## src/rtl/leaderboard_sequencer_pkg.sv

```systemverilog
// Shared definitions for the leaderboard sequencer: FSM state encoding,
// score width, the empty-slot marker and the slot-address helper.
package leaderboard_sequencer_pkg;

  typedef enum logic [1:0] {
    ST_IDLE  = 2'd0,
    ST_CLEAR = 2'd1,
    ST_SCAN  = 2'd2,
    ST_DONE  = 2'd3
  } state_e;

  localparam int SCORE_WIDTH = 13;
  localparam logic [SCORE_WIDTH-1:0] EMPTY_SCORE = 13'h1FFF;

  // Register-file address of table slot idx; wraps in 3 bits like the RF port.
  function automatic logic [2:0] slot_addr(input logic [2:0] base, input logic [2:0] idx);
    return base + idx;
  endfunction

endpackage

```

## src/rtl/leaderboard_sequencer_if.sv

```systemverilog
// Request/status and register-file port bundle of the leaderboard sequencer.
// master = game controller plus register file side, slave = sequencer.
interface leaderboard_sequencer_if
  import leaderboard_sequencer_pkg::*;
#(
  parameter int WIDTH = SCORE_WIDTH
);
  logic             InsertReq;
  logic [WIDTH-1:0] InsertScore;
  logic             ClearReq;
  logic             Busy;
  logic             Done;
  logic [2:0]       Rank;
  logic [2:0]       ReadAddr;
  logic [WIDTH-1:0] ReadData;
  logic             WriteEn;
  logic [2:0]       WriteAddr;
  logic [WIDTH-1:0] WriteData;

  modport master (
    output InsertReq, InsertScore, ClearReq, ReadData,
    input  Busy, Done, Rank, ReadAddr, WriteEn, WriteAddr, WriteData
  );

  modport slave (
    input  InsertReq, InsertScore, ClearReq, ReadData,
    output Busy, Done, Rank, ReadAddr, WriteEn, WriteAddr, WriteData
  );
endinterface

```

## src/rtl/leaderboard_sequencer_less_than13bit.sv

```systemverilog
// Unsigned magnitude comparator: lt is high when a is strictly below b.
// Kept as its own block so other score logic can reuse it.
module leaderboard_sequencer_less_than13bit
  import leaderboard_sequencer_pkg::*;
#(
  parameter int WIDTH = SCORE_WIDTH
) (
  input  logic [WIDTH-1:0] a,
  input  logic [WIDTH-1:0] b,
  output logic             lt
);

  assign lt = (a < b);

endmodule

```

## src/rtl/leaderboard_sequencer.sv

```systemverilog
// Keeps an ascending top-N table of best (lowest) reaction times in a shared
// register file. An insert walks the table once, one slot per cycle, carrying
// the larger value downward; a clear fills every slot with the empty marker.
module leaderboard_sequencer
  import leaderboard_sequencer_pkg::*;
#(
  parameter int               WIDTH     = SCORE_WIDTH,
  parameter int               TOP_N     = 3,
  parameter logic [2:0]       BASE_ADDR = 3'd1,
  parameter logic [WIDTH-1:0] EMPTY     = EMPTY_SCORE
) (
  input  logic                     Clock,
  input  logic                     CLRN,
  leaderboard_sequencer_if.slave   bus
);

  localparam logic [2:0] LAST_IDX = 3'(TOP_N - 1);

  state_e           state_r;
  logic [2:0]       idx_r;
  logic [WIDTH-1:0] carry_r;
  logic [2:0]       rank_r;
  logic             busy_r;
  logic             done_r;

  logic             lt_s;
  logic             swap_s;
  logic [2:0]       slot_s;
  logic [2:0]       read_addr_s;
  logic             write_en_s;
  logic [2:0]       write_addr_s;
  logic [WIDTH-1:0] write_data_s;

  assign slot_s = slot_addr(BASE_ADDR, idx_r);

  leaderboard_sequencer_less_than13bit #(.WIDTH(WIDTH)) u_lt (
    .a  (carry_r),
    .b  (bus.ReadData),
    .lt (lt_s)
  );

  // Register-file port decode: writes only in CLEAR and on a SCAN swap.
  always_comb begin
    read_addr_s  = 3'd0;
    write_en_s   = 1'b0;
    write_addr_s = 3'd0;
    write_data_s = '0;
    swap_s       = 1'b0;
    case (state_r)
      ST_CLEAR: begin
        write_en_s   = 1'b1;
        write_addr_s = slot_s;
        write_data_s = EMPTY;
      end
      ST_SCAN: begin
        read_addr_s = slot_s;
        swap_s      = lt_s;
        if (lt_s) begin
          write_en_s   = 1'b1;
          write_addr_s = slot_s;
          write_data_s = carry_r;
        end else begin
          write_en_s   = 1'b0;
          write_addr_s = 3'd0;
          write_data_s = '0;
        end
      end
      default: begin
        read_addr_s  = 3'd0;
        write_en_s   = 1'b0;
        write_addr_s = 3'd0;
        write_data_s = '0;
        swap_s       = 1'b0;
      end
    endcase
  end

  // Sequencing FSM with registered Busy, Done and Rank.
  always_ff @(posedge Clock or negedge CLRN) begin
    if (!CLRN) begin
      state_r <= ST_IDLE;
      idx_r   <= 3'd0;
      carry_r <= '0;
      rank_r  <= 3'd0;
      busy_r  <= 1'b0;
      done_r  <= 1'b0;
    end else begin
      case (state_r)
        ST_IDLE: begin
          done_r <= 1'b0;
          if (bus.ClearReq) begin
            idx_r   <= 3'd0;
            busy_r  <= 1'b1;
            state_r <= ST_CLEAR;
          end else if (bus.InsertReq) begin
            carry_r <= bus.InsertScore;
            idx_r   <= 3'd0;
            rank_r  <= 3'd0;
            busy_r  <= 1'b1;
            state_r <= ST_SCAN;
          end else begin
            busy_r <= 1'b0;
          end
        end
        ST_CLEAR: begin
          if (idx_r == LAST_IDX) begin
            idx_r   <= 3'd0;
            done_r  <= 1'b1;
            state_r <= ST_DONE;
          end else begin
            idx_r <= idx_r + 3'd1;
          end
        end
        ST_SCAN: begin
          if (swap_s) begin
            carry_r <= bus.ReadData;
            if (rank_r == 3'd0) begin
              rank_r <= idx_r + 3'd1;
            end else begin
              rank_r <= rank_r;
            end
          end else begin
            carry_r <= carry_r;
          end
          if (idx_r == LAST_IDX) begin
            idx_r   <= 3'd0;
            done_r  <= 1'b1;
            state_r <= ST_DONE;
          end else begin
            idx_r <= idx_r + 3'd1;
          end
        end
        ST_DONE: begin
          done_r  <= 1'b0;
          busy_r  <= 1'b0;
          state_r <= ST_IDLE;
        end
        default: begin
          done_r  <= 1'b0;
          busy_r  <= 1'b0;
          idx_r   <= 3'd0;
          state_r <= ST_IDLE;
        end
      endcase
    end
  end

  assign bus.Busy      = busy_r;
  assign bus.Done      = done_r;
  assign bus.Rank      = rank_r;
  assign bus.ReadAddr  = read_addr_s;
  assign bus.WriteEn   = write_en_s;
  assign bus.WriteAddr = write_addr_s;
  assign bus.WriteData = write_data_s;

endmodule

```

## src/flat_wrapper.sv

```systemverilog
// flat-port wrapper written by rule: the top's interface ports become plain ports
module leaderboard_sequencer_flat import leaderboard_sequencer_pkg::*;
#(
  parameter int               WIDTH     = SCORE_WIDTH,
  parameter int               TOP_N     = 3,
  parameter logic [2:0]       BASE_ADDR = 3'd1,
  parameter logic [WIDTH-1:0] EMPTY     = EMPTY_SCORE
)
  (Clock, CLRN, bus_InsertReq, bus_InsertScore, bus_ClearReq, bus_ReadData, bus_Busy, bus_Done, bus_Rank, bus_ReadAddr, bus_WriteEn, bus_WriteAddr, bus_WriteData);
  leaderboard_sequencer_if #(.WIDTH(WIDTH)) bus_i ();
  input  logic Clock;
  input  logic CLRN;
  input wire logic [$bits(bus_i.InsertReq)-1:0] bus_InsertReq;
  input wire logic [$bits(bus_i.InsertScore)-1:0] bus_InsertScore;
  input wire logic [$bits(bus_i.ClearReq)-1:0] bus_ClearReq;
  input wire logic [$bits(bus_i.ReadData)-1:0] bus_ReadData;
  output wire logic [$bits(bus_i.Busy)-1:0] bus_Busy;
  output wire logic [$bits(bus_i.Done)-1:0] bus_Done;
  output wire logic [$bits(bus_i.Rank)-1:0] bus_Rank;
  output wire logic [$bits(bus_i.ReadAddr)-1:0] bus_ReadAddr;
  output wire logic [$bits(bus_i.WriteEn)-1:0] bus_WriteEn;
  output wire logic [$bits(bus_i.WriteAddr)-1:0] bus_WriteAddr;
  output wire logic [$bits(bus_i.WriteData)-1:0] bus_WriteData;
  assign bus_i.InsertReq = bus_InsertReq;
  assign bus_i.InsertScore = bus_InsertScore;
  assign bus_i.ClearReq = bus_ClearReq;
  assign bus_i.ReadData = bus_ReadData;
  assign bus_Busy = bus_i.Busy;
  assign bus_Done = bus_i.Done;
  assign bus_Rank = bus_i.Rank;
  assign bus_ReadAddr = bus_i.ReadAddr;
  assign bus_WriteEn = bus_i.WriteEn;
  assign bus_WriteAddr = bus_i.WriteAddr;
  assign bus_WriteData = bus_i.WriteData;
  leaderboard_sequencer #(.WIDTH(WIDTH), .TOP_N(TOP_N), .BASE_ADDR(BASE_ADDR), .EMPTY(EMPTY)) u_core (.Clock(Clock), .CLRN(CLRN), .bus(bus_i));
endmodule
```

## config.mk

```make
export PLATFORM = asap7
export DESIGN_NAME = leaderboard_sequencer_flat
export DESIGN_NICKNAME = d
export VERILOG_FILES = /design/src/rtl/leaderboard_sequencer_pkg.sv /design/src/rtl/leaderboard_sequencer_if.sv /design/src/rtl/leaderboard_sequencer_less_than13bit.sv /design/src/rtl/leaderboard_sequencer.sv /design/src/flat_wrapper.sv
export SDC_FILE = /design/constraint.sdc
export NUM_CORES = 1
export LEC_CHECK = 0
export BUFFER_PORTS_ARGS = -buffer_cell BUFx2_ASAP7_75t_R
export CORE_MARGIN = 1
export CORE_UTILIZATION = 50
export CORNER = TC
export CTS_BUF_LIST = BUFx8_ASAP7_75t_R
export CTS_CLUSTER_SIZE = 10
export DETAILED_ROUTE_END_ITERATION = 8
export HOLD_SLACK_MARGIN = 5.0
export PLACE_DENSITY = 0.8
export SLEW_MARGIN = 20
export SYNTH_ARGS = -nofsm -noshare
export SYNTH_HDL_FRONTEND = slang
export SYNTH_HIERARCHICAL = 1
export SYNTH_MINIMUM_KEEP_SIZE = 0
export SYNTH_SLANG_ARGS = --single-unit
```

## constraint.sdc

```tcl
# times in ps, capacitances in fF
create_clock -name Clock -period 390 [get_ports Clock]
set_input_delay 39 -clock Clock [delete_from_list [all_inputs] [get_ports Clock]]
set_output_delay 39 -clock Clock [all_outputs]
set_load 1 [all_outputs]
```

# Word level (Yosys, flattened, before mapping)
# Index checks and enable logic that the tools add are counted.
[word_totals]
rom_bits = 0
memories = 0
regBits = 23
mem_bits_rw = 0
latchBits = 0
[classes]
reduce_logical = 11
bitwise_logic = 0
eq_ne = 10
n_lt_le_gt_ge = 1
addsub = 1
div_mod_pow = 0
shift = 0
mux = 29
mul = 0
[op_table]
columns = ["operator", "count"]
rows = [
  ["two-way mux 13 bit", 4],
  ["case mux 13 bit (2 select lines)", 2],
  ["two-way mux 3 bit", 8],
  ["case mux 3 bit (2 select lines)", 3],
  ["< comparator 13 bit", 1],
  ["two-way mux 2 bit", 3],
  ["!= test 2 x 1 -> 1 bit (second input constant)", 3],
  ["case mux 1 bit (2 select lines)", 3],
  ["case mux 2 bit (3 select lines)", 1],
  ["nonzero test 2 bit", 3],
  ["two-way mux 1 bit", 5],
  ["AND reduction 5 bit", 1],
  ["equality test 2 bit (second input constant)", 2],
  ["!= test 2 bit (second input constant)", 2],
  ["AND reduction 2 bit", 2],
  ["AND reduction 4 bit", 1],
  ["OR reduction 2 bit", 2],
  ["adder 3 x 1 -> 3 bit (second input constant)", 1],
  ["equality test 3 x 2 -> 1 bit (second input constant)", 1],
  ["zero test 3 bit", 1],
  ["!= test 3 bit (second input constant)", 1],
  ["equality test 2 x 1 -> 1 bit (second input constant)", 1],
  ["zero test 2 bit", 1],
]

# Logic depth before layout (Yosys ltp)
# Gate-level depths: netlist (run 1).
[logic_depth]
ltp_word = 4
ltp_mapped = 11

# By module
# The synthesis (run 1) kept the hierarchy.
[by_module_without_submodules]
columns = ["mod", "n_inst", "area_each_um2", "seq_area_each_um2", "cells_per_inst"]
rows = [
  ["leaderboard_sequencer", 1, 22.920, 8.719, 160],
  ["leaderboard_sequencer_less_than13bit", 1, 4.549, 0.000, 44],
]

# Worst setup path before layout (run 1)
# OpenSTA, ideal clock, no wires.
[synth_timing]
kind = "register to output"
start = "register u_core.carry_r[12]"
end = "output port bus_WriteData[10]"
path_stages_with_launch = 12
setup_slack_ps = -1.4
arrival_ps = 352.4
path_cell_list = "DFFASRHQNx1 > INVx1 > XNOR2x1 > OA211x2 > OA211x2 > AO221x1 > AOI21x1 > INVx1 > OR3x1 > BUFx3 > BUFx4f > OAI21x1"
[synth_between]
elab_chain_cells = 3
[synth_rtl]
columns = ["element", "line_no", "source"]
rows = [
  ["start: declaration", "leaderboard_sequencer.sv:21", "logic [WIDTH-1:0] carry_r;"],
  ["start signal: assignment", "leaderboard_sequencer.sv:96", "carry_r <= bus.InsertScore;"],
  ["start signal: assignment", "leaderboard_sequencer.sv:116", "carry_r <= bus.ReadData;"],
  ["start signal: assignment", "leaderboard_sequencer.sv:123", "carry_r <= carry_r;"],
  ["< comparator 13 bit", "leaderboard_sequencer_less_than13bit.sv:13", "assign lt = (a < b);"],
  ["net u_core.lt_s", "leaderboard_sequencer.sv:26", "logic lt_s;"],
  ["two-way mux 13 bit", "leaderboard_sequencer.sv:58", "if (lt_s) begin"],
  ["case mux 13 bit (2 select lines)", "leaderboard_sequencer.sv:49", "case (state_r)"],
  ["end: declaration", "flat_wrapper.sv:23", "output wire logic [$bits(bus_i.WriteData)-1:0] bus_WriteData;"],
]
# The timed path passes the listed nets, and every way through them passes these cells.

# Final worst setup path (run 1)
[layout_timing]
start = "register u_core.carry_r[11]"
end = "output port bus_WriteData[7]"
# The elaborated chain is that of the path after synthesis.

==> results of run 1 <==
-- flip-flops by register name, summed over array words and instances (netlist names) --
| name | cells |
|---|---|
| u_core/bus.Busy | 1 |
| u_core/bus.Done | 1 |
| u_core/bus.Rank | 3 |
| u_core/carry_r | 13 |
| u_core/idx_r | 3 |
| u_core/state_r | 2 |
-- Yosys cell counts (5+ instances only) --
master / instances / area share [%]
DFFASRHQNx1: 23 / 32
AO21x1: 6 / 1.9
OAI21x1: 15 / 6.4
AND3x1: 20 / 6.4
OA21x2: 6 / 2.2
AOI221x1: 15 / 11
OR3x1: 5 / 1.6
AOI21x1: 17 / 7.2
INVx1: 43 / 6.8
BUFx2: 6 / 1.6
-- final cells by class --
type,instances,share of cell area (%)
Multi-Input combinational cell,121,42.2
Sequential cell,23,24.3
Timing Repair Buffer,82,19.0
Inverter,45,5.69
Tap cell,54,4.39
Tie cell,23,2.80
Clock buffer,3,1.46
Clock inverter,1,0.244
-- worst paths after layout --
check | slack (ps) | to | startpoint | cells past startpoint
setup / recovery | -47 | bus_WriteData[7] | u_core/carry_r[11] | 11
hold / removal | 5 | u_core/carry_r[0] | CLRN | 1
setup reg to reg | 3 | u_core/carry_r[9] | u_core/carry_r[11] | 13
hold reg to reg | 59 | u_core/bus.Done | u_core/bus.Done | 1
max in group asynchronous | 360 | u_core/carry_r[9] | CLRN | 1
min in group Clock | 14 | u_core/carry_r[8] | bus_InsertScore[8] | 3
-- worst max-delay path, stage by stage, from the launching register on --
cell         delay (ps)
DFFASRHQNx1          64
INVx2                13
XNOR2x1              20
OA211x2              38
OA211x2              38
AO221x1              33
AOI21x1              17
INVx1                10
OR3x2                50
BUFx6f               30
OAI21x1              15
BUFx3                20
-- repair_timing --
| item | in CTS | in global routing |
|---|---|---|
| setup buffers | 5 | 4 |
| setup endpoints to repair | 17 | 21 |
| pin swaps | 1 | 3 |
| resized for setup | 20 | 3 |
| hold buffers | 0 | 0 |
| cloned | 1 | 0 |
-- cell families (layout without fill, tap and decap cells) --
family | after synthesis | after routing
simple gates | 39 | 39
xor+xnor | 7 | 7
fa+ha+maj | 1 | 1
flops | 23 | 23
buf+inv | 59 | 131
compound gates | 74 | 74
other cells | 1 | 23
-- power by group --
part / switching, mW / internal [mW] / total (mW)
combinational: 0.186 / 0.194 / 0.380
clock: 0.0257 / 0.0276 / 0.0533
sequential: 0.0388 / 0.119 / 0.158
-- per-layer routing --
metal	wire (um)	part of all wire (%)	vias up	track usage (%)
M3	306	50	169	18.2
M4	67	11	38	3.21
M1	-	-	870	-
M7	0	0	-	0
M2	211	34	1259	17.6
M6	0	0	0	0
M5	31	5.0	0	3.21
-- metrics by stage --
stage	total power, mW	hold slack [ps]
floorplan	0.412	17.8
global placement	0.506	58.2
detailed placement	0.510	58.4
CTS	0.582	6.87
global route	0.612	7.96
finish	0.591	4.58
-- layout by cell type, fill, tap and decap left out, drive strengths merged, types with 6 or more instances in the layout --
cell | Yosys | final
BUF | 14 | 85
TIEHI | 1 | 23
AOI221 | 15 | 15
AO21 | 6 | 6
AOI21 | 17 | 17
DFFASRHQN | 23 | 23
AND3 | 20 | 20
OA21 | 6 | 6
XNOR2 | 6 | 6
OAI21 | 15 | 15
INV | 45 | 46
==> results.json, run 1 <==
{
  "wirelength_um": 617,
  "ys_ff_latch": 23,
  "syn_area_per_cell_um2": 0.135,
  "cts_root_buffer": "BUFx8",
  "grt_max_degree": 24,
  "hp-class": "primary input to async pin",
  "crit_required_ps": 351,
  "synthFlopType": "DFFASRHQNx1",
  "fin_crit_ps": 437,
  "synth_comb_area_leader": "compound AO/OA/AOI/OAI gates",
  "rsz0062_at_grt": "yes",
  "track_usage_pct": 8.69,
  "routabilityCongestion": 0.509,
  "drt_iter0_drc": 27,
  "grt_pass1_vias": 2263,
  "area_delta_synth_final_pct": 30.7,
  "tightest_slew_ps": 133,
  "crit_arrival_ps": 398,
  "die_w_um": 9.41,
  "setup_ws_ps": -46.9,
  "cts_made_buffers": 3,
  "endpoint_kind": "output pin",
  "final_nets": 329,
  "synthesis.area_um2": 27.5,
  "cts_tree": "done",
  "max-vdd-ir-drop_v": 0.00379,
  "synthXorXnorAreaFrac_pct": 4.19,
  "violations": "setup timing",
  "h-tree-depth": 1,
  "grt_pass1_wl_um": 987,
  "yosysWarnings": 34,
  "powerDensity_mw_per_mm2": 16500,
  "synth_cell_types": 38,
  "finalCritPeriodShare_pct": 112,
  "vias": 2336,
  "synth-compound-area-share_pct": 36.5,
  "port_buffers": 54,
  "dp.cells": 338,
  "initial_utilization_pct": 51.3,
  "finClkSkew_ps": 2.16,
  "grt_overflow": 0,
  "rows": 27,
  "placedInstanceArea_um2": 34.0,
  "insertion_delay_ps": 46,
  "syn_inst": 204,
  "fin_cells": 352,
  "yosysSeqAreaShare_pct": 31.7,
  "finalSetupTns_ps": -710,
  "path_max_fanout": 7,
  "synth-simple-area-share_pct": 13.8,
  "report.final.slew_viol_count": 0,
  "ant_nets": 0,
  "drcViolationCount": 0,
  "path_clk_slew_ps": 18,
  "utilization_pct": 67.0,
  "cts_sinks": 23,
  "layout-drive-gt1-share_pct": 39.3,
  "hold_violations": 0,
  "max-slew-margin-rel_pct": 58.5,
  "fill_cells": 285,
  "ios": 55,
  "firstDrtPassIters": 4,
  "diodes": 0,
  "cap_violations": 0,
  "dieArea_um2": 88.6,
  "status": "finished, violations left",
  "start_kind": "register",
  "leakagePower_nw": 27.0,
  "max_freq_mhz": 2290,
  "criticalPathCategory": "register to output pin",
  "core_area_um2": 53.5,
  "async_flop_share_pct": 100,
  "fin_area_um2": 35.9,
  "hpwl_um": 468,
  "seqCellArea_um2": 8.72,
  "setup_violations": 17,
  "synth-adder-area-share_pct": 0.531,
  "multiInputGateArea_um2": 15.1,
  "dp_slack_ps": -6.38,
  "via_per_inst": 6.64,
  "wire_per_inst_um": 1.75,
  "die_y_um": 9.41,
  "clock_path_buffers": 2
}
Note: power is estimated with default switching activity, not from simulation.
==> run 2: changes to the inputs <==
--- a/config.mk
+++ b/config.mk
@@ -14,6 +14,7 @@
 export DETAILED_ROUTE_END_ITERATION = 8
 export HOLD_SLACK_MARGIN = 5.0
 export PLACE_DENSITY = 0.8
+export REMOVE_ABC_BUFFERS = 1
 export SLEW_MARGIN = 20
 export SYNTH_ARGS = -nofsm -noshare
 export SYNTH_HDL_FRONTEND = slang
==> results.json, run 2 (synthesized netlist as in run 1, its figures left out) <==
{
  "status": "finished, violations left",
  "violations": "setup timing",
  "cap_violations": 0,
  "hold_violations": 0,
  "grtUsagem2_pct": 19.3,
  "final_cell_mix": "INVx1, BUFx2, BUFx3",
  "core_area_um2": 53.5,
  "rows": 27,
  "ios": 55,
  "max-slew-margin-rel_pct": 59.9,
  "seqCellArea_um2": 8.72,
  "critPathSlowestCell": "DFFASRHQNx1",
  "drcViolationCount": 0,
  "cts_made_buffers": 3,
  "h-tree-depth": 1,
  "powerDensity_mw_per_mm2": 16200,
  "top_register": "u_core/carry_r",
  "grt_pass1_vias": 2038,
  "drt_iter0_drc": 39,
  "grt_pass1_wl_um": 958,
  "m3_usage_pct": 16.8,
  "report.final.slew_viol_count": 0,
  "final_nets": 323,
  "cts_sinks": 23,
  "finalCritPeriodShare_pct": 111,
  "endpoint_kind": "output pin",
  "r2r_cells": 13,
  "start_kind": "register",
  "placedInstanceArea_um2": 33.9,
  "criticalPathCategory": "register to output pin",
  "grt_overflow": 0,
  "routabilityCongestion": 0.535,
  "hp-class": "primary input to async pin",
  "setup_ws_ps": -43.0,
  "dp.cells": 336,
  "cts_root_buffer": "BUFx8",
  "grt_max_degree": 24,
  "p_total_mw": 0.575,
  "area_delta_synth_final_pct": 29.0,
  "ff2ff_setup_slack_ps": -13,
  "path_cells": "INVx2 > XNOR2x1 > OA211x2 > OA211x2 > AO221x1 > AOI21x1 > INVx1 > OR3x2 > NAND2x2 > AND2x2 > BUFx3",
  "mostFrequentLayoutCell": "INVx1",
  "clock_path_buffers": 2,
  "fin_cells": 346,
  "grt_busiest_layer": "M2",
  "port_buffers": 54,
  "hpwl_um": 473,
  "wire_per_inst_um": 1.73,
  "wirelength_um": 598,
  "cp_common_cell": "OA211x2",
  "path_clk_slew_ps": 16,
  "fin_crit_ps": 433,
  "vias": 2238,
  "max-vdd-ir-drop_v": 0.00435,
  "finClkSkew_ps": 1.86,
  "max_stage_delay_ps": 63,
  "crit_arrival_ps": 394,
  "dp_slack_ps": -5.03,
  "cts_tree": "done",
  "insertion_delay_ps": 45,
  "ant_nets": 0,
  "track_usage_pct": 8.34,
  "path_max_fanout": 5,
  "fill_cells": 286,
  "largest_reg_flops": 13,
  "use_m4_pct": 1.91,
  "setup_violations": 19,
  "initial_utilization_pct": 51.3,
  "crit_required_ps": 351,
  "fin_area_um2": 35.4,
  "layout-drive-gt1-share_pct": 37.7,
  "dieArea_um2": 88.6,
  "diodes": 0,
  "max_freq_mhz": 2310,
  "tightest_slew_ps": 128,
  "via_per_inst": 6.47,
  "firstDrtPassIters": 3,
  "multiInputGateArea_um2": 15.1,
  "die_w_um": 9.41,
  "rsz0062_at_grt": "yes",
  "die_y_um": 9.41,
  "leakagePower_nw": 26.3
}
[run 2: worst paths after layout]
kind / start / to
worst max-delay path: u_core/carry_r[12] / bus_WriteAddr[0]
worst max register to register: u_core/carry_r[12] / u_core/bus.Rank[1]
max in group asynchronous: CLRN / u_core/idx_r[0]
worst min register to register: u_core/bus.Done / u_core/bus.Done
min in group Clock: bus_InsertScore[0] / u_core/carry_r[0]
worst min-delay path: CLRN / u_core/carry_r[11]
[run 2: through the flow]
step	hold WS [ps]	utilization [%]	setup TNS [ps]
5_1_grt	9.12	66.2	-945
3_3_place_gp	58.4	63.4	0
2_1_floorplan	17.8	-	-2023
4_1_cts	8.69	65.7	-732
6_report	8.76	66.2	-718
3_5_place_dp	59.1	63.4	-61.2
[run 2: cell type report]
class / instances / share of cell area, %
multi-input cells: 121 / 42.7
tie cells: 23 / 2.84
flip-flops and latches: 23 / 24.6
inverters: 45 / 5.76
clock buffers: 3 / 1.48
repair buffers: 76 / 18.0
well taps: 54 / 4.44
clock inverters: 1 / 0.123
[run 2: repair_timing]
item | 4_1_cts | 5_1_grt
endpoints found under the setup margin | 17 | 19
pin swaps | 6 | 4
hold buffers | 0 | 0
gates resized for setup | 18 | 3
setup buffers | 4 | 2
[run 2: where the power goes]
group / switching [mW] / internal, mW / total, mW / leakage, nW
registers: 0.0429 / 0.119 / 0.162 / 4.10
logic: 0.179 / 0.185 / 0.364 / 21.5
clock network: 0.0219 / 0.0268 / 0.0486 / 0.742
[run 2: worst max-delay path: cells and delay by family, from the launching register on]
kind,cells,cell delay [ps]
AO/OA/AOI/OAI,4,126
AND/OR/NAND/NOR,3,97
flip-flops,1,63
buffers and inverters,3,41
XOR/XNOR,1,20
[run 2: routing by layer]
layer | share of wire, % | routed length (um)
M2 | 36 | 217
M3 | 50 | 301
M4 | 8.7 | 52
M5 | 4.3 | 26
M6 | 0 | 0
M7 | 0 | 0
==> run 3: changes to the inputs <==
==> constraint.sdc (replaced) <==
# times in ps, capacitances in fF
create_clock -name Clock -period 390 [get_ports Clock]
set_input_delay 39 -clock Clock [delete_from_list [all_inputs] [get_ports Clock]]
set_output_delay 39 -clock Clock [all_outputs]
set_load 0.5 [all_outputs]
==> results.json, run 3 (synthesized netlist as in run 1, its figures left out) <==
{
  "status": "finished, violations left",
  "violations": "setup timing",
  "grt_pass1_vias": 2109,
  "routabilityCongestion": 0.549,
  "path_clk_slew_ps": 17,
  "powerDensity_mw_per_mm2": 16000,
  "vias": 2326,
  "cts_hold_buf": 0,
  "start_kind": "register",
  "leakagePower_nw": 27.1,
  "setup_violations": 19,
  "clock_path_buffers": 2,
  "finalCritPeriodShare_pct": 111,
  "fill_cells": 299,
  "cts_made_buffers": 3,
  "finClkSkew_ps": 2.36,
  "area_delta_synth_final_pct": 30.3,
  "hp-class": "primary input to async pin",
  "ios": 55,
  "initial_utilization_pct": 51.3,
  "r2r_cells": 13,
  "fin_crit_ps": 432,
  "grt_pass1_wl_um": 960,
  "placedInstanceArea_um2": 33.9,
  "cts_root_buffer": "BUFx8",
  "hold_violations": 0,
  "path_max_fanout": 7,
  "rows": 27,
  "die_w_um": 9.41,
  "tightest_slew_ps": 128,
  "dp_slack_ps": -2.28,
  "track_usage_pct": 8.36,
  "top_register": "u_core/carry_r",
  "final_cell_mix": "INVx1, BUFx3, BUFx2",
  "max-vdd-ir-drop_v": 0.00366,
  "drcViolationCount": 0,
  "cts_sinks": 23,
  "drt_iter0_drc": 55,
  "criticalPathCategory": "register to output pin",
  "report.final.slew_viol_count": 0,
  "rsz0062_at_grt": "yes",
  "port_buffers": 54,
  "h-tree-depth": 1,
  "insertion_delay_ps": 46,
  "crit_required_ps": 351,
  "setup_ws_ps": -41.6,
  "core_area_um2": 53.5,
  "layout-drive-gt1-share_pct": 38.5,
  "max-slew-margin-rel_pct": 60.1,
  "largest_reg_flops": 13,
  "wirelength_um": 610,
  "cts_tree": "done",
  "diodes": 0,
  "crit_arrival_ps": 393,
  "grt_overflow": 0,
  "grt_max_degree": 24,
  "die_y_um": 9.41,
  "ant_nets": 0,
  "hpwl_um": 469,
  "mostFrequentLayoutCell": "INVx1",
  "fin_area_um2": 35.8,
  "final_nets": 327,
  "firstDrtPassIters": 4,
  "endpoint_kind": "output pin",
  "max_freq_mhz": 2320,
  "wire_per_inst_um": 1.74,
  "utilization_pct": 66.9,
  "dieArea_um2": 88.6,
  "via_per_inst": 6.65,
  "cap_violations": 0
}
[run 3: changes by cell type in the layout (fill, tap and decap cells not counted)]
cell	change
BUFx4f	-1
BUFx3	+8
BUFx2	-3
[run 3: final timing paths]
path	slack, ps	endpoint	from
max	-42	bus_WriteData[0]	u_core/carry_r[11]
min	6	u_core/carry_r[11]	CLRN
max reg2reg	-16	u_core/bus.Rank[1]	u_core/carry_r[11]
min reg2reg	61	u_core/bus.Done	u_core/bus.Done
max in group asynchronous	360	u_core/state_r[0]	CLRN
min in group Clock	15	u_core/carry_r[11]	bus_InsertScore[11]
[run 3: per-stage QoR]
stage                     cells  total power [mW]  hold slack (ps)  TNS (ps)
after global routing        350             0.594             9.04      -890
after detailed placement    335             0.497             57.7     -21.0
after CTS                   342             0.560             6.88      -688
after global placement      335             0.492             58.3         0
after floorplan             212             0.385             17.8     -1948
final                       350             0.573             5.70      -703
[run 3: final cells by class]
| cell class | instances | area, um2 | area share (%) |
|---|---|---|---|
| multi-input cells | 121 | 15.1 | 42.3 |
| clock buffers | 3 | 0.525 | 1.47 |
| flip-flops and latches | 23 | 8.72 | 24.4 |
| tie cells | 23 | 1.01 | 2.81 |
| repair buffers | 80 | 6.75 | 18.9 |
| clock inverters | 1 | 0.0437 | 0.122 |
| well taps | 54 | 1.57 | 4.40 |
| inverters | 45 | 2.04 | 5.70 |
[run 3: critical path: stages (launching register included)]
cell	delay (ps)
DFFASRHQNx1	64
INVx2	13
XNOR2x1	20
OA211x2	38
OA211x2	38
AO221x1	32
AOI21x1	18
INVx1	10
OR3x2	49
BUFx6f	29
OAI21x1	13
BUFx3	20
[run 3: what timing repair did]
item | 4_1_cts | 5_1_grt
endpoints found under the setup margin | 17 | 22
setup buffers | 3 | 9
pin swaps | 3 | 3
resized for setup | 18 | 6
endpoints found under the hold margin | 0 | 0
[run 3: metal layers]
layer / global-route usage (%) / wire length, um / vias to the layer above
M1: - / - / 864
M2: 18.2 / 212 / 1251
M3: 17.8 / 311 / 171
M4: 1.82 / 58 / 40
M5: 2.53 / 27 / 0
M6: 0 / 0 / 0
M7: 0 / 0 / -
[run 3: power breakdown]
part	switching (mW)	internal (mW)
registers	0.0425	0.119
clock network	0.0223	0.0268
logic	0.172	0.190
